--- src/rtl/cross_bar_arbiter.sv ---
// Crossbar arbiter: one round-robin IDLE/BUSY FSM per slave picks which master drives it,
// and master_mux is the inverse map decoded from the registered slave selects.
package cross_bar_pkg;
    localparam int MASTER_N = 4;
    localparam int SLAVE_N  = 4;
    localparam int MASTER_W = 2;
    localparam int SLAVE_W  = 2;
    localparam int ADDR_W   = 8;
    typedef logic [ADDR_W-1:0] addr_t;
endpackage

module cross_bar_arbiter #(
    parameter int MASTER_N = cross_bar_pkg::MASTER_N,
    parameter int SLAVE_N  = cross_bar_pkg::SLAVE_N,
    parameter int MASTER_W = cross_bar_pkg::MASTER_W,
    parameter int SLAVE_W  = cross_bar_pkg::SLAVE_W
) (
    input  logic               clk,
    input  logic               aresetn,
    cross_bar_arbiter_if.slave bus
);
    localparam int ADDR_W = cross_bar_pkg::ADDR_W;
    localparam logic [MASTER_W:0] LAST_RST = (MASTER_W+1)'(MASTER_N);

    typedef enum logic {IDLE, BUSY} state_t;

    logic [SLAVE_W:0]  target [MASTER_N:1];
    logic [MASTER_W:0] grant_q [SLAVE_N:1];

    genvar gi;

    // Top address bits pick a 0-based slave; slaves are numbered from 1.
    generate
        for (gi = 1; gi <= MASTER_N; gi++) begin : g_dec
            assign target[gi] = {1'b0, bus.master_addr[gi][ADDR_W-1 -: SLAVE_W]} + (SLAVE_W+1)'(1);
        end
    endgenerate

    generate
        for (gi = 1; gi <= SLAVE_N; gi++) begin : g_slave
            state_t            state_q, state_d;
            logic [MASTER_W:0] grant_d;
            logic [MASTER_W:0] last_q, last_d;
            logic [MASTER_N:1] cand;
            logic              found;
            logic [MASTER_W:0] winner;
            logic [MASTER_W:0] probe;

            always_comb begin
                cand = '0;
                for (int m = 1; m <= MASTER_N; m++) begin
                    cand[m] = bus.master_req[m] && (target[m] == (SLAVE_W+1)'(gi));
                end
            end

            // Scan starting just after the last completed grant, wrapping MASTER_N -> 1.
            always_comb begin
                found  = 1'b0;
                winner = '0;
                probe  = '0;
                for (int k = 1; k <= MASTER_N; k++) begin
                    probe = (MASTER_W+1)'(((int'(last_q) - 1 + k) % MASTER_N) + 1);
                    if (!found && cand[probe]) begin
                        found  = 1'b1;
                        winner = probe;
                    end
                end
            end

            always_comb begin
                state_d = state_q;
                grant_d = grant_q[gi];
                last_d  = last_q;
                case (state_q)
                    IDLE: begin
                        if (found) begin
                            state_d = BUSY;
                            grant_d = winner;
                        end
                    end
                    BUSY: begin
                        // A dropped request wins over a simultaneous ack: abort, history kept.
                        if (!bus.master_req[grant_q[gi]]) begin
                            state_d = IDLE;
                            grant_d = '0;
                        end else if (bus.slave_ack[gi]) begin
                            state_d = IDLE;
                            grant_d = '0;
                            last_d  = grant_q[gi];
                        end
                    end
                    default: begin
                        state_d = IDLE;
                        grant_d = '0;
                    end
                endcase
            end

            always_ff @(posedge clk) begin
                if (!aresetn) begin
                    state_q     <= IDLE;
                    grant_q[gi] <= '0;
                    last_q      <= LAST_RST;
                end else begin
                    state_q     <= state_d;
                    grant_q[gi] <= grant_d;
                    last_q      <= last_d;
                end
            end
        end
    endgenerate

    always_comb begin
        bus.slave_mux = '0;
        for (int s = 1; s <= SLAVE_N; s++) begin
            bus.slave_mux[s] = grant_q[s];
        end
    end

    always_comb begin
        bus.master_mux = '0;
        for (int m = 1; m <= MASTER_N; m++) begin
            for (int s = 1; s <= SLAVE_N; s++) begin
                if (grant_q[s] == (MASTER_W+1)'(m)) begin
                    bus.master_mux[m] = (SLAVE_W+1)'(s);
                end
            end
        end
    end

    // A master must never be connected to two slaves at once.
    logic dup_grant;
    always_comb begin
        dup_grant = 1'b0;
        for (int a = 1; a <= SLAVE_N; a++) begin
            for (int b = a + 1; b <= SLAVE_N; b++) begin
                if (grant_q[a] != '0 && grant_q[a] == grant_q[b]) begin
                    dup_grant = 1'b1;
                end
            end
        end
    end

    always_ff @(posedge clk) begin
        if (aresetn) begin
            assert (!dup_grant);
        end
    end
endmodule

--- src/rtl/cross_bar_arbiter_if.sv ---
// Request/address/acknowledge bundle between bus masters, slaves and the crossbar arbiter.
// The arbiter sits on the slave modport; whoever drives the requests uses the master modport.
interface cross_bar_arbiter_if #(
    parameter int MASTER_N = 4,
    parameter int SLAVE_N  = 4,
    parameter int MASTER_W = 2,
    parameter int SLAVE_W  = 2,
    parameter int ADDR_W   = 8
);
    logic [MASTER_N:1]              master_req;
    logic [MASTER_N:1][ADDR_W-1:0]  master_addr;
    logic [SLAVE_N:1]               slave_ack;
    logic [SLAVE_N:1][MASTER_W:0]   slave_mux;
    logic [MASTER_N:1][SLAVE_W:0]   master_mux;

    modport master (
        output master_req,
        output master_addr,
        output slave_ack,
        input  slave_mux,
        input  master_mux
    );

    modport slave (
        input  master_req,
        input  master_addr,
        input  slave_ack,
        output slave_mux,
        output master_mux
    );
endinterface

--- src/flat_wrapper.sv ---
// flat-port wrapper written by rule: the top's interface ports become plain ports
module cross_bar_arbiter_flat 
#(
    parameter int MASTER_N = cross_bar_pkg::MASTER_N,
    parameter int SLAVE_N  = cross_bar_pkg::SLAVE_N,
    parameter int MASTER_W = cross_bar_pkg::MASTER_W,
    parameter int SLAVE_W  = cross_bar_pkg::SLAVE_W
)
  (clk, aresetn, bus_master_req, bus_master_addr, bus_slave_ack, bus_slave_mux, bus_master_mux);
  cross_bar_arbiter_if #(.MASTER_N(MASTER_N), .SLAVE_N(SLAVE_N), .MASTER_W(MASTER_W), .SLAVE_W(SLAVE_W), .ADDR_W(8)) bus_i ();
  input  logic clk;
  input  logic aresetn;
  input wire logic [$bits(bus_i.master_req)-1:0] bus_master_req;
  input wire logic [$bits(bus_i.master_addr)-1:0] bus_master_addr;
  input wire logic [$bits(bus_i.slave_ack)-1:0] bus_slave_ack;
  output wire logic [$bits(bus_i.slave_mux)-1:0] bus_slave_mux;
  output wire logic [$bits(bus_i.master_mux)-1:0] bus_master_mux;
  assign bus_i.master_req = bus_master_req;
  assign bus_i.master_addr = bus_master_addr;
  assign bus_i.slave_ack = bus_slave_ack;
  assign bus_slave_mux = bus_i.slave_mux;
  assign bus_master_mux = bus_i.master_mux;
  cross_bar_arbiter #(.MASTER_N(MASTER_N), .SLAVE_N(SLAVE_N), .MASTER_W(MASTER_W), .SLAVE_W(SLAVE_W)) u_core (.clk(clk), .aresetn(aresetn), .bus(bus_i));
endmodule
--- config.mk ---
export PLATFORM = asap7
export DESIGN_NAME = cross_bar_arbiter_flat
export DESIGN_NICKNAME = d
export VERILOG_FILES = /design/src/rtl/cross_bar_arbiter.sv /design/src/rtl/cross_bar_arbiter_if.sv /design/src/flat_wrapper.sv
export SDC_FILE = /design/constraint.sdc
export NUM_CORES = 1
export LEC_CHECK = 0
export BUFFER_PORTS_ARGS = -buffer_cell BUFx2_ASAP7_75t_R
export CAP_MARGIN = 20
export CORE_MARGIN = 1.2
export CORE_UTILIZATION = 30
export CORNER = BC
export DETAILED_ROUTE_END_ITERATION = 7
export MAX_ROUTING_LAYER = M5
export PLACE_DENSITY_LB_ADDON = 0.12
export SYNTH_ARGS = -nofsm -noshare
export SYNTH_HDL_FRONTEND = slang
export SYNTH_SLANG_ARGS = --single-unit
--- constraint.sdc ---
# times in ps, capacitances in fF
create_clock -name clk -period 580 [get_ports clk]
set_clock_uncertainty 20 [all_clocks]
set_input_delay 58 -clock clk [delete_from_list [all_inputs] [get_ports clk]]
set_output_delay 58 -clock clk [all_outputs]
set_load 5 [all_outputs]
--- asap7_excerpts/config.mk ---
# From asap7/config.mk (excerpt)
# A value set with ?= is a default, which the design's own settings replace.
export DONT_USE_CELLS          = *x1p*_ASAP7* *xp*_ASAP7*
export DONT_USE_CELLS          += SDF* ICG*
export IO_PLACER_H             ?= M4
export IO_PLACER_V             ?= M5
export PLACE_DENSITY ?= 0.60
export MIN_ROUTING_LAYER       ?= M2
export MIN_CLK_ROUTING_LAYER   ?= M4
export MAX_ROUTING_LAYER       ?= M7
--- asap7_excerpts/tech.lef ---
# From asap7/lef/asap7_tech_1x_201209.lef (excerpt)
LAYER M1
  TYPE ROUTING ;
  DIRECTION VERTICAL ;
  PITCH 0.036 ;
  WIDTH 0.018 ;
END M1
LAYER M2
  TYPE ROUTING ;
  DIRECTION HORIZONTAL ;
  WIDTH 0.018 ;
  PITCH 0.045 0.036 ;
END M2
LAYER M3
  TYPE ROUTING ;
  DIRECTION VERTICAL ;
  PITCH 0.036 ;
  WIDTH 0.018 ;
END M3
LAYER M4
  TYPE ROUTING ;
  DIRECTION HORIZONTAL ;
  PITCH 0.048 ;
  WIDTH 0.024 ;
END M4
LAYER M5
  TYPE ROUTING ;
  DIRECTION VERTICAL ;
  PITCH 0.048 ;
  WIDTH 0.024 ;
END M5
LAYER M6
  TYPE ROUTING ;
  DIRECTION HORIZONTAL ;
  PITCH 0.064 ;
  WIDTH 0.032 ;
END M6
LAYER M7
  TYPE ROUTING ;
  DIRECTION VERTICAL ;
  PITCH 0.064 ;
  WIDTH 0.032 ;
  TYPE ROUTING ;
  DIRECTION VERTICAL ;
END M7
# From asap7/lef/asap7sc7p5t_28_R_1x_220121a.lef (excerpt)
SITE asap7sc7p5t
  CLASS CORE ;
  SIZE 0.054 BY 0.270 ;
END asap7sc7p5t
--- asap7_excerpts/setRC.tcl ---
# From asap7/setRC.tcl (excerpt)
# Resistance in kohm and capacitance in fF, per um of wire. Final timing uses extracted values instead.
set_layer_rc -layer M2 -resistance 4.62311E-02 -capacitance 1.84542E-01
set_layer_rc -layer M3 -resistance 3.63251E-02 -capacitance 1.53955E-01
set_layer_rc -layer M4 -resistance 2.03083E-02 -capacitance 1.89434E-01
set_layer_rc -layer M5 -resistance 1.93005E-02 -capacitance 1.71593E-01
set_layer_rc -layer M6 -resistance 1.18619E-02 -capacitance 1.76146E-01
set_layer_rc -layer M7 -resistance 1.25311E-02 -capacitance 1.47030E-01
set_wire_rc -signal -resistance 3.23151E-02 -capacitance 1.73323E-01
set_wire_rc -clock -resistance 5.13971E-02 -capacitance 1.44549E-01
--- asap7_excerpts/cells.lib ---
/* Excerpt of the cell library that the flow read, with its values unchanged. Cells: for some kinds
   of gate, the type with the most instances after synthesis of run 1. It also covers part of the
   worst setup path after synthesis of run 1. Some of that path's arcs have their delay table, with
   only the index points near the path's slews and loads. Where several tables fit an arc's edges,
   the slowest sets its delay; tables that set no delay on this path are left out. Further tables
   are examples, with their first few index points only. Units and nominal conditions, the same in
   each file, are given once. Other cells, attributes and tables are omitted. */
/* asap7/lib/NLDM/asap7sc7p5t_AO_RVT_FF_nldm_211120.lib.gz */
library (asap7sc7p5t_AO_RVT_FF_nldm_211120) {
  delay_model : table_lookup;
  capacitive_load_unit (1,ff);
  leakage_power_unit : "1pW";
  time_unit : "1ps";
  voltage_unit : "1V";
  nom_temperature : 0;
  nom_voltage : 0.77;
  operating_conditions (PVT_0P77V_0C) {
    process : 1;
    temperature : 0;
    voltage : 0.77;
  }
  lu_table_template (delay_template_7x7_x1) {
    variable_1 : input_net_transition;
    variable_2 : total_output_net_capacitance;
  }
  cell (AO21x1_ASAP7_75t_R) {
    area : 0.08748;
    leakage_power () {
      value : 82.0151;
    }
    pin (Y) {
      direction : output;
      function : "(A1 * A2) + (B)";
    }
    pin (A1) {
      direction : input;
      capacitance : 0.620008;
    }
    pin (A2) {
      direction : input;
      capacitance : 0.634173;
    }
    pin (B) {
      direction : input;
      capacitance : 0.634463;
    }
  }
  cell (AO32x1_ASAP7_75t_R) {
    area : 0.11664;
    pin (Y) {
      direction : output;
      function : "(A1 * A2 * A3) + (B1 * B2)";
      timing () {
        related_pin : "B1";
        timing_sense : positive_unate;
        timing_type : combinational;
        when : "(A1 * A2 * !A3 * B2)";
        cell_fall (delay_template_7x7_x1) {
          index_1 ("5, 10");
          index_2 ("0.72, 1.44, 2.88");
          values ( \
            "20.4311, 22.8672, 26.9813", \
            "21.7358, 24.1981, 28.2935" \
          );
        }
      }
    }
    pin (A1) {
      direction : input;
      capacitance : 0.555933;
    }
    pin (A2) {
      direction : input;
      capacitance : 0.469737;
    }
    pin (A3) {
      direction : input;
      capacitance : 0.517448;
    }
    pin (B1) {
      direction : input;
      capacitance : 0.485909;
    }
    pin (B2) {
      direction : input;
      capacitance : 0.443089;
    }
  }
}
/* asap7/lib/NLDM/asap7sc7p5t_INVBUF_RVT_FF_nldm_220122.lib.gz */
library (asap7sc7p5t_INVBUF_RVT_FF_nldm_211120) {
  lu_table_template (delay_template_7x7_x1) {
    variable_1 : input_net_transition;
    variable_2 : total_output_net_capacitance;
  }
  cell (INVx1_ASAP7_75t_R) {
    area : 0.04374;
    leakage_power () {
      value : 32.6162;
    }
    pin (Y) {
      direction : output;
      function : "!A";
      timing () {
        related_pin : "A";
        timing_sense : negative_unate;
        timing_type : combinational;
        cell_fall (delay_template_7x7_x1) {
          index_1 ("20, 40");
          index_2 ("5.76, 11.52");
          values ( \
            "21.2492, 34.4354", \
            "27.2499, 40.9069" \
          );
        }
      }
    }
    pin (A) {
      direction : input;
      capacitance : 0.683716;
    }
  }
}
/* asap7/lib/NLDM/asap7sc7p5t_SIMPLE_RVT_FF_nldm_211120.lib.gz */
library (asap7sc7p5t_SIMPLE_RVT_FF_nldm_250407) {
  lu_table_template (delay_template_7x7) {
    variable_1 : input_net_transition;
    variable_2 : total_output_net_capacitance;
  }
  cell (AND2x2_ASAP7_75t_R) {
    area : 0.08748;
    pin (Y) {
      direction : output;
      function : "(A * B)";
      timing () {
        related_pin : "A";
        timing_sense : positive_unate;
        timing_type : combinational;
        cell_fall (delay_template_7x7) {
          index_1 ("20, 40");
          index_2 ("1.44, 2.88, 5.76");
          values ( \
            "19.8157, 22.0731, 25.917", \
            "25.0816, 27.4386, 31.3662" \
          );
        }
      }
      timing () {
        related_pin : "B";
        timing_sense : positive_unate;
        timing_type : combinational;
        cell_fall (delay_template_7x7) {
          index_1 ("5, 10");
          index_2 ("2.88, 5.76, 11.52");
          values ( \
            "16.1726, 19.993, 26.9498", \
            "17.8149, 21.6388, 28.6146" \
          );
        }
      }
    }
    pin (A) {
      direction : input;
      capacitance : 0.565527;
    }
    pin (B) {
      direction : input;
      capacitance : 0.577011;
    }
  }
  cell (AND3x1_ASAP7_75t_R) {
    area : 0.08748;
    cell_leakage_power : 64.4823;
    leakage_power () {
      value : 64.4823;
    }
    pin (Y) {
      direction : output;
      function : "(A * B * C)";
    }
    pin (A) {
      direction : input;
      capacitance : 0.653322;
    }
    pin (B) {
      direction : input;
      capacitance : 0.612447;
    }
    pin (C) {
      direction : input;
      capacitance : 0.645417;
    }
  }
  cell (OR3x1_ASAP7_75t_R) {
    area : 0.08748;
    cell_leakage_power : 72.8067;
    leakage_power () {
      value : 72.8067;
    }
    pin (Y) {
      direction : output;
      function : "(A) + (B) + (C)";
    }
    pin (A) {
      direction : input;
      capacitance : 0.653695;
    }
    pin (B) {
      direction : input;
      capacitance : 0.613187;
    }
    pin (C) {
      direction : input;
      capacitance : 0.646268;
    }
  }
}
/* asap7/lib/NLDM/asap7sc7p5t_SEQ_RVT_FF_nldm_220123.lib */
library (asap7sc7p5t_SEQ_RVT_FF_nldm_220123) {
  lu_table_template (delay_template_7x7) {
    variable_1 : input_net_transition;
    variable_2 : total_output_net_capacitance;
  }
  power_lut_template (passive_power_template_7x1) {
    variable_1 : input_transition_time;
  }
  cell (DFFHQNx1_ASAP7_75t_R) {
    area : 0.2916;
    leakage_power () {
      value : 150.698;
    }
    pin (QN) {
      direction : output;
      function : "IQN";
      timing () {
        related_pin : "CLK";
        timing_sense : non_unate;
        timing_type : rising_edge;
        cell_rise (delay_template_7x7) {
          index_1 ("5, 10, 20");
          index_2 ("1.44, 2.88, 5.76");
          values ( \
            "37.0862, 42.5329, 51.6495", \
            "38.6193, 44.0722, 53.2093", \
            "41.225, 46.6707, 55.7888" \
          );
        }
      }
    }
    pin (CLK) {
      direction : input;
      capacitance : 0.52201;
      internal_power () {
        when : "(!D * !QN)";
        fall_power (passive_power_template_7x1) {
          index_1 ("5, 10, 20");
          values ( \
            "0.729938, 0.724046, 0.718802" \
          );
        }
      }
    }
    pin (D) {
      direction : input;
      capacitance : 0.62135;
    }
    ff (IQN,IQNN) {
      clocked_on : "CLK";
      next_state : "!D";
    }
  }
}
# ---- Use of the excerpt's cells after synthesis of run 1
# cell_type n area_um2
set synth_cells_by_type {}
lappend synth_cells_by_type {INVx1 37 1.618}
lappend synth_cells_by_type {AND3x1 30 2.624}
lappend synth_cells_by_type {AND2x2 25 2.187}
lappend synth_cells_by_type {DFFHQNx1 24 6.998}
lappend synth_cells_by_type {AO21x1 19 1.662}
lappend synth_cells_by_type {AO32x1 15 1.750}
lappend synth_cells_by_type {OR3x1 15 1.312}
lappend synth_cells_by_type {{types not in the excerpt (27)} 100 10.556}
lappend synth_cells_by_type {total 265 28.708}

# ---- Worst setup path after synthesis of run 1, arc by arc
# OpenSTA, ideal clock, no wires.
dict set report synth_launch {
  kind {register to output}
  launch_clock_arrival_ps 0.0
}
# cell_type arc edge_in_out input_slew_ps fanout load_fF cell_delay_ps
set synth_arcs {}
lappend synth_arcs {DFFHQNx1 CLK->QN rise->rise 0.0 7 4.82 47.1}
lappend synth_arcs {INVx1 A->Y rise->fall 36.7 3 5.99 26.8}
lappend synth_arcs {AND2x2 A->Y fall->fall 35.7 3 1.97 24.8}
lappend synth_arcs {AO32x1 B1->Y fall->fall 9.4 1 0.58 21.1}
lappend synth_arcs {AND2x2 B->Y fall->fall 8.1 1 5.00 20.0}
dict set report synth_path_end {
  arrival_ps 139.8
  t_required_ps 502.0
  slack_ps 362.2
}

==> reports/results.tsv, run 1 <==
stage	metric	value	unit
run_status	status	complete, no violations	
floorplanning	ios	66	
timing	fmax	3750	MHz
cts	numCtsBuffers	3	
worst_setup_path	required	502	ps
power	combPwrFrac	0.358	
synth	synth.avg_cell_area	0.108	um2
layout	fin_area	33.3	um2
synth	syn_nets	307	
timing	relSlewSlack	0.730	
floorplanning	initial_core_util	0.313	
layout	fillers	516	
cts	cts_tree	built	
power	irDropWorstVdd	1.15	mV
power	power_frac_seq	0.465	
timing	fin_tns_setup	0	ps
layout	fin_util	0.362	
synth	yosys.area.top_type	DFFHQNx1	
power	switchingPower	0.0546	mW
detailed_routing	drtIter0Drc	77	
cts	clockBufferDepth	2	
detailed_routing	avgRoutedWirePerCell	1.98	um
worst_setup_path	cp-start-kind	register	
synth	yosys.cell_types.count	34	
synth	netlist_top_cells_area	DFFHQNx1 (24%), AND3x1 (9.1%), AND2x2 (7.6%)	
floorplanning	dieArea	148	um2
timing	tightest_slew	86.3	ps
global_routing	gr-usage-all-layers	0.0765	
synth	netlist_area	28.7	um2
worst_hold_path	holdPathStages	4	
cts	insertion_delay	38	ps
power	total_power	0.153	mW
cts	root_buffer	BUFx2	
place	place_area	33.0	um2
global_routing	grt_pass1_wl	1150	um
worst_setup_path	reg2reg_slack	371	ps
timing	layout_min_cycle_time	267	ps
timing	rsz0062_at_grt	no	
cts	htree_levels	1	
global_routing	gr-total-overflow	0	
detailed_routing	vias_per_cell	6.77	
cts	path_clk_slew	32	ps
layout	drive_gt1_frac	0.360	
detailed_routing	drc	0	
cts	post_cts_resized	0	
timing	hold_violations	0	
power	power_density	4600	nW/um2
worst_setup_path	cp-end-kind	output pin	
cts	holdBufCountCts	0	
layout	num-nets-final	344	
place	io_buffers	41	
worst_setup_path	slowest_stage	DFFHQNx1	
floorplanning	die_w	12.2	um
synth	synth_top_area_frac	0.244	
detailed_routing	routed_wirelength	731	um
worst_setup_path	critPathKind	reg -> out	
timing	fin_crit_sh	0.460	
synth	ys_ff_latch	24	
floorplanning	core_area	91.9	um2
detailed_routing	first_pass_iters	4	
layout	layout_commonest_cell	BUFx2	
timing	hold_ws	32.2	ps
floorplanning	die_h	12.2	um
synth	synth_warnings	3	
cts	cts_setup_buffers	0	
layout	n_antenna_cell	0	
place	place.gp.congestion	0.613	
power	p_clk_frac	0.177	
worst_setup_path	reg2reg_depth	6	
run	cap_violations	0	
worst_hold_path	hp-class	in -> reg	
synth	ys_seq_area_frac	0.244	
power	internal_power	0.0985	mW
worst_setup_path	cp_cell_sequence	INVx2 -> AND3x1 -> INVx1 -> AO21x1 -> AND2x2 -> BUFx2	
power	switching_share	0.357	
timing	maxSlewViolCount	0	
worst_setup_path	critPathMaxFanout	5	
worst_setup_path	cp.arrival	189	ps
detailed_routing	vias	2504	
layout	final_cell_mix	BUFx2 (44), INVx1 (37), AND3x1 (30)	
layout	area_delta_synth_final	15.8	%
synth	postSynthCellCount	265	
place	hpwl	598	um
global_routing	grt_pass1_vias	2336	
power	p_leak	21.7	nW
cts	cts.sinks	24	
worst_setup_path	cp_slowest_stage_delay	54	ps
detailed_routing	final_antenna_net_count	0	
timing	setup_viol	0	
global_routing	grt_max_degree	34	
floorplanning	rows	35	
## layout make-up
type	instances	area [um2]	area share
Multi-Input combinational cell	185	18.7	0.562
Sequential cell	24	7.00	0.210
Timing Repair Buffer	41	2.99	0.0899
Inverter	47	2.32	0.0697
Tap cell	70	2.04	0.0614
Clock buffer	3	0.219	0.00658
## critical path, delay by kind of cell, from the launching register on
kind / cells / cell delay [ps]
DFF: 1 / 54
buffers and inverters: 3 / 42
and+or+nand+nor: 2 / 40
AOI/OAI and AO/OA: 1 / 15
## routing by layer
metal / track usage / up-vias / routed length [um]
M1: - / 1028 / -
M2: 0.151 / 1326 / 342
M3: 0.109 / 129 / 317
M4: 0.0149 / 21 / 54
M5: 0.0110 / 0 / 17
M6: - / 0 / 0
M7: - / - / 0
## registers in the layout, summed over array words and instances (netlist names)
name / cells
u_core.g_slave.last_q: 8
u_core.grant_q: 12
u_core.g_slave.state_q: 4
## synthesized netlist by cell type (all sizes together)
library cell,number
AND2,26
AND3,31
AND4,7
AO21,19
AO211,1
AO22,5
AO221,3
AO222,1
AO32,15
AO33,3
AOI21,4
BUF,9
DFFHQN,24
INV,47
NAND2,14
NAND3,2
NOR2,6
NOR3,1
OA21,7
OA211,11
OA33,1
OAI21,4
OAI22,1
OR2,2
OR3,16
OR4,4
OR5,1
## power by group through the flow
stage          clock network, mW  logic [mW]  registers [mW]
3_3_place_gp                   0      0.0552          0.0737
2_1_floorplan                  0      0.0436          0.0727
3_5_place_dp                   0      0.0550          0.0737
4_1_cts                   0.0277      0.0551          0.0713
5_1_grt                   0.0288      0.0575          0.0716
6_report                  0.0270      0.0548          0.0712
## logic make-up (layout without fill, tap and decap cells)
family | Yosys count | in the layout | synth area share
buffers and inverters | 56 | 91 | 0.105
flip-flops | 24 | 24 | 0.244
AO/OA/AOI/OAI | 75 | 75 | 0.299
AND/OR/NAND/NOR | 110 | 110 | 0.352
## through the flow
step / worst slack, ps / instances
after floorplan: 362 / 265
after global placement: 346 / 367
after detailed placement: 345 / 367
after CTS: 312 / 370
after global routing: 304 / 370
final: 313 / 370
## worst paths after layout
check	startpoint	to
worst max-delay path	u_core.grant_q[0][8]	bus_master_mux[9]
worst min-delay path	bus_slave_ack[3]	u_core.g_slave[4].state_q
worst max register to register	u_core.grant_q[0][8]	u_core.grant_q[0][6]
worst min register to register	u_core.grant_q[0][12]	u_core.grant_q[0][12]
Power figures use the tool's default switching activity.
==> run 2: changes to the inputs <==
clock period = 230 ps   (was 580 ps; I/O delays follow)
==> run 2 against run 1 <==
- clock-buffer cell count unchanged
- sequential cell count unchanged
- cell count up 1.9%
- die area unchanged
- routed wire length up 1.9%
- combinational power rose to 2.6 times the previous value
- global-route usage up 0.17 points
- largest cell class unchanged
==> reports/results.tsv, run 2 (synthesis gave the netlist of run 1 again) <==
stage	metric	value	unit	change
place	io_buffers	41		unchanged
floorplanning	rows	35		unchanged
layout	layout_commonest_cell	BUFx2		
global_routing	grt_max_degree	34		unchanged
detailed_routing	vias	2588		+3.4%
timing	hold_ws	1.33	ps	-30.9 ps
detailed_routing	routed_wirelength	745	um	+1.9%
place	place.gp.congestion	0.615		+0.28%
floorplanning	dieArea	148	um2	unchanged
timing	hold_violations	0		unchanged
timing	fin_tns_setup	0	ps	unchanged
cts	insertion_delay	38	ps	about the same
worst_setup_path	required	187	ps	-315 ps
global_routing	gr-total-overflow	0		unchanged
cts	htree_levels	1		unchanged
layout	fin_area	34.0	um2	+2.3%
worst_hold_path	hp-class	in -> reg		
worst_setup_path	reg2reg_depth	5		-1
power	p_leak	22.7	nW	+4.7%
run_status	status	complete, no violations		
worst_setup_path	cp.arrival	180	ps	-9 ps
cts	cts.sinks	24		unchanged
worst_setup_path	cp-end-kind	output pin		
cts	path_clk_slew	32	ps	about the same
layout	num-nets-final	351		+2.0%
detailed_routing	first_pass_iters	4		unchanged
timing	relSlewSlack	0.730		about the same
timing	rsz0062_at_grt	no		
worst_setup_path	r2r_start	u_core.grant_q[0][7]		
detailed_routing	avgRoutedWirePerCell	1.98	um	about the same
worst_setup_path	cp-start-kind	register		
floorplanning	die_h	12.2	um	unchanged
power	power_density	11500	nW/um2	+150%
timing	fmax	4490	MHz	
timing	fin_crit_sh	0.969		
timing	tightest_slew	86.5	ps	+0.232 ps
layout	final_cell_mix	BUFx2 (45), INVx1 (37), AND3x1 (29)		
worst_setup_path	reg2reg_slack	24	ps	-347 ps
cts	numCtsBuffers	3		unchanged
floorplanning	core_area	91.9	um2	unchanged
worst_setup_path	r2r-end	u_core.grant_q[0][8]		
worst_hold_path	min_to	u_core.g_slave[1].last_q[0]		
timing	layout_min_cycle_time	223	ps	
floorplanning	initial_core_util	0.313		unchanged
global_routing	gr-usage-all-layers	0.0782		+0.00171
timing	setup_viol	0		unchanged
layout	n_antenna_cell	0		unchanged
detailed_routing	vias_per_cell	6.86		+1.4%
worst_hold_path	holdPathStages	3		-1
cts	clockBufferDepth	2		unchanged
global_routing	grt_pass1_wl	1170	um	+2.4%
worst_setup_path	critPathMaxFanout	6		+1
worst_setup_path	crit_start	u_core.grant_q[0][7]		
cts	cts_tree	built		
place	place_area	33.1	um2	+0.26%
layout	largest_reg_flops	12		unchanged
layout	drive_gt1_frac	0.391		+0.0309
place	hpwl	596	um	-0.32%
worst_hold_path	min_from	bus_slave_ack[0]		
power	irDropWorstVdd	2.56	mV	+120%
timing	maxSlewViolCount	0		unchanged
detailed_routing	drtIter0Drc	57		-26%
global_routing	grt_pass1_vias	2372		+1.5%
worst_setup_path	critPathKind	reg -> out		
detailed_routing	final_antenna_net_count	0		unchanged
layout	reg_top3	u_core.grant_q (12), u_core.g_slave.last_q (8), u_core.g_slave.state_q (4)		
run	cap_violations	0		unchanged
detailed_routing	drc	0		unchanged
floorplanning	ios	66		unchanged
cts	root_buffer	BUFx2		
floorplanning	die_w	12.2	um	unchanged
layout	regMostFlops	u_core.grant_q		
layout	area_delta_synth_final	18.5	%	
run 2: cell types whose count changed in the layout (fill, tap and decap cells not counted), sizes merged:
cell	change
BUF	+7
run 2: final cells by class:
cell class / count / area [um2]
tap: 70 / 2.04
inverter: 47 / 2.32
fill: 506 / 57.8
sequential: 24 / 7.06
clock buffer: 3 / 0.219
timing repair buffer: 48 / 3.59
multi-input combinational: 185 / 18.8
run 2: critical path: stages, from the launching register on:
cell      delay (ps)
DFFHQNx1          58
AND3x4            32
INVx1              6
AO21x1            12
AND2x2            14
BUFx2             19
run 2: worst max-delay path by stage:
stage	depth (start not counted)	slack (ps)	endpoint
final	5	7	bus_master_mux[9]
after global routing	5	0.9	bus_master_mux[9]
after CTS	5	-0.09	bus_master_mux[3]
after detailed placement	6	21	u_core.grant_q[0][8]
after global placement	6	21	u_core.grant_q[0][8]
after floorplan	7	21	u_core.grant_q[0][13]
run 2: per-layer routing:
layer | global-route usage | up-vias | wire length [um]
M6 | - | 0 | 0
M2 | 0.150 | 1374 | 343
M1 | - | 1042 | -
M5 | 0.0118 | 0 | 16
M7 | - | - | 0
M3 | 0.114 | 148 | 330
M4 | 0.0165 | 24 | 55
run 2: metrics by stage:
stage | std cells | power [mW] | setup slack [ps] | util
3_5_place_dp | 368 | 0.325 | 21.3 | 0.361
3_3_place_gp | 368 | 0.326 | 20.6 | 0.361
6_report | 377 | 0.393 | 7.16 | 0.370
4_1_cts | 373 | 0.392 | -0.0887 | 0.366
2_1_floorplan | 265 | 0.293 | 21.4 | -
5_1_grt | 377 | 0.406 | 0.943 | 0.370
run 2: where the power goes:
part	internal, mW	total, mW	switching [mW]	leakage [nW]
Combinational	0.0667	0.143	0.0764	18.4
Sequential	0.168	0.180	0.0122	4.11
Clock	0.0180	0.0699	0.0519	0.130
run 2: what timing repair did:
| item | in CTS | in global routing |
|---|---|---|
| setup buffers | 0 | 4 |
| hold buffers | 2 | 0 |
| endpoints found under the setup margin | 3 | 4 |
| resized for setup | 3 | 3 |
| hold endpoints to repair | 6 | 0 |
==> run 3: changes to the inputs <==
clock period = 185 ps   (was 230 ps; I/O delays follow)
==> run 3 against run 2 <==
- the flow now finishes with violations (negative setup slack)
- clock power rose by 35%
- sequential share of layout area fell by 3.8 points
- setup slack got worse by 42 ps
- sequential cell count did not move
- routed wire length rose by 4.6%
- register-to-register slack got worse by 52 ps
- die area did not move
- power rose by 43%
- non-clock buffer count rose by 61
- global-route usage rose by 0.56 points
- cell count rose by 16%
- critical path type unchanged
- highest routed layer unchanged
==> reports/results.tsv, run 3 (synthesis gave the netlist of run 1 again) <==
stage	metric	value	unit	change
run_status	status	complete, but fails checks		
run_status	violations	negative setup slack		
layout	drive_gt1_frac	0.526		+0.135
floorplanning	die_w	12.2	um	unchanged
timing	rsz0062_at_grt	yes		
layout	final_cell_mix	BUFx3 (57), BUFx2 (33), INVx1 (32)		
timing	fin_crit_sh	1.19		
detailed_routing	first_pass_iters	4		unchanged
global_routing	grt_pass1_wl	1260	um	+7.7%
cts	insertion_delay	39	ps	about the same
layout	largest_reg_flops	12		unchanged
layout	area_delta_synth_final	45.6	%	
power	internal_power	0.370	mW	+47%
layout	layout_commonest_cell	BUFx3		
worst_setup_path	cp.arrival	181	ps	about the same
layout	regMostFlops	u_core.grant_q		
worst_setup_path	required	147	ps	-41 ps
cts	htree_levels	1		unchanged
global_routing	gr-total-overflow	0		unchanged
cts	root_buffer	BUFx2		
place	hpwl	628	um	+5.4%
cts	path_clk_slew	31	ps	about the same
detailed_routing	drtIter0Drc	68		+19%
cts	numCtsBuffers	3		unchanged
detailed_routing	drc	0		unchanged
global_routing	grt_max_degree	34		unchanged
cts	clockBufferDepth	2		unchanged
timing	layout_setup_ws	-34.5	ps	-41.7 ps
power	power_frac_seq	0.396		-0.061
detailed_routing	routed_wirelength	779	um	+4.6%
timing	setup_viol	33		+33
power	switchingPower	0.190	mW	+35%
power	irDropWorstVdd	3.22	mV	+26%
worst_setup_path	cp-end-kind	output pin		
detailed_routing	avgRoutedWirePerCell	1.77	um	-10%
floorplanning	dieArea	148	um2	unchanged
floorplanning	core_area	91.9	um2	unchanged
timing	relSlewSlack	0.735		+0.00528
timing	hold_ws	2.41	ps	+1.08 ps
detailed_routing	final_antenna_net_count	0		unchanged
worst_setup_path	critPathKind	reg -> out		
timing	fmax	4560	MHz	
timing	layout_min_cycle_time	220	ps	
power	switching_share	0.340		-0.0182
global_routing	grt_pass1_vias	2654		+12%
detailed_routing	vias	2771		+7.1%
timing	tightest_slew	84.8	ps	-1.69 ps
timing	hold_violations	0		unchanged
power	combPwrFrac	0.435		+0.071
global_routing	gr-usage-all-layers	0.0838		+0.00562
cts	cts.sinks	24		unchanged
place	io_buffers	41		unchanged
layout	reg_top3	u_core.grant_q (12), u_core.g_slave.last_q (8), u_core.g_slave.state_q (4)		
layout	num-nets-final	412		+17%
floorplanning	initial_core_util	0.313		unchanged
timing	maxSlewViolCount	0		unchanged
worst_setup_path	critPathMaxFanout	4		-2
worst_hold_path	hp-class	in -> reg		
layout	n_antenna_cell	0		unchanged
power	power_density	13400	nW/um2	+16%
floorplanning	rows	35		unchanged
worst_setup_path	reg2reg_slack	-28	ps	-52 ps
run	cap_violations	0		unchanged
power	p_leak	32.4	nW	+43%
floorplanning	ios	66		unchanged
power	p_clk_frac	0.169		-0.009
cts	cts_tree	built		
floorplanning	die_h	12.2	um	unchanged
place	place.gp.congestion	0.615		about the same
detailed_routing	vias_per_cell	6.31		-8.1%
worst_setup_path	cp-start-kind	register		
power	total_power	0.560	mW	+43%
## run 3: cell types whose count changed in the layout (fill, tap and decap cells not counted), sizes merged
cell / previous run / this run
BUF: 51 / 113
## run 3: final timing paths
path,from,end,depth (start not counted)
worst min-delay path,bus_slave_ack[1],u_core.g_slave[2].last_q[1],4
worst max register to register,u_core.grant_q[0][6],u_core.grant_q[0][6],8
worst min register to register,u_core.g_slave[3].last_q[0],u_core.grant_q[0][11],2
worst max-delay path,u_core.grant_q[0][6],bus_master_mux[3],6
## run 3: area by class of cell
class                      instances  area (um2)
multi-input combinational        185        19.5
sequential                        24        7.09
fill                             532        50.1
clock buffer                       4       0.292
tap                               70        2.04
timing repair buffer             109        10.4
inverter                          47        2.48
## run 3: metrics by stage
stage	area [um2]	setup TNS, ps	setup WS (ps)	instances	util
final	41.8	-540	-34.5	439	0.455
after global routing	41.8	-711	-38.9	439	0.455
after CTS	41.3	-427	-34.0	437	0.450
after detailed placement	37.9	-132	-12.3	417	0.412
after global placement	37.9	-142	-12.5	417	0.412
after floorplan	29.2	-196	-23.0	265	-
## run 3: repair_timing
item / 4_1_cts / 5_1_grt
setup buffers: 13 / 5
pin swaps: 23 / 10
endpoints found under the setup margin: 28 / 39
hold buffers: 3 / 0
resized for setup: 53 / 10
hold endpoints to repair: 9 / 0
## run 3: routing by layer
layer,wire length (um),global-route usage,vias up
M1,-,-,1164
M3,352,0.122,126
M4,42,0.0104,23
M7,0,-,-
M5,19,0.0159,0
M2,364,0.164,1458
M6,0,-,0
## run 3: power by group through the flow
stage               sequential [mW]  combinational (mW)  clock, mW
finish                        0.222               0.244     0.0946
CTS                           0.221               0.240     0.0962
global placement              0.230               0.209          0
floorplan                     0.229               0.139          0
global route                  0.223               0.255      0.102
detailed placement            0.230               0.209          0
## run 3: critical path: stages (launching register included)
cell	delay, ps
DFFHQNx2	54
INVx4	7
BUFx6f	13
OR3x1	18
AO32x1	20
AND2x2	16
BUFx6f	14
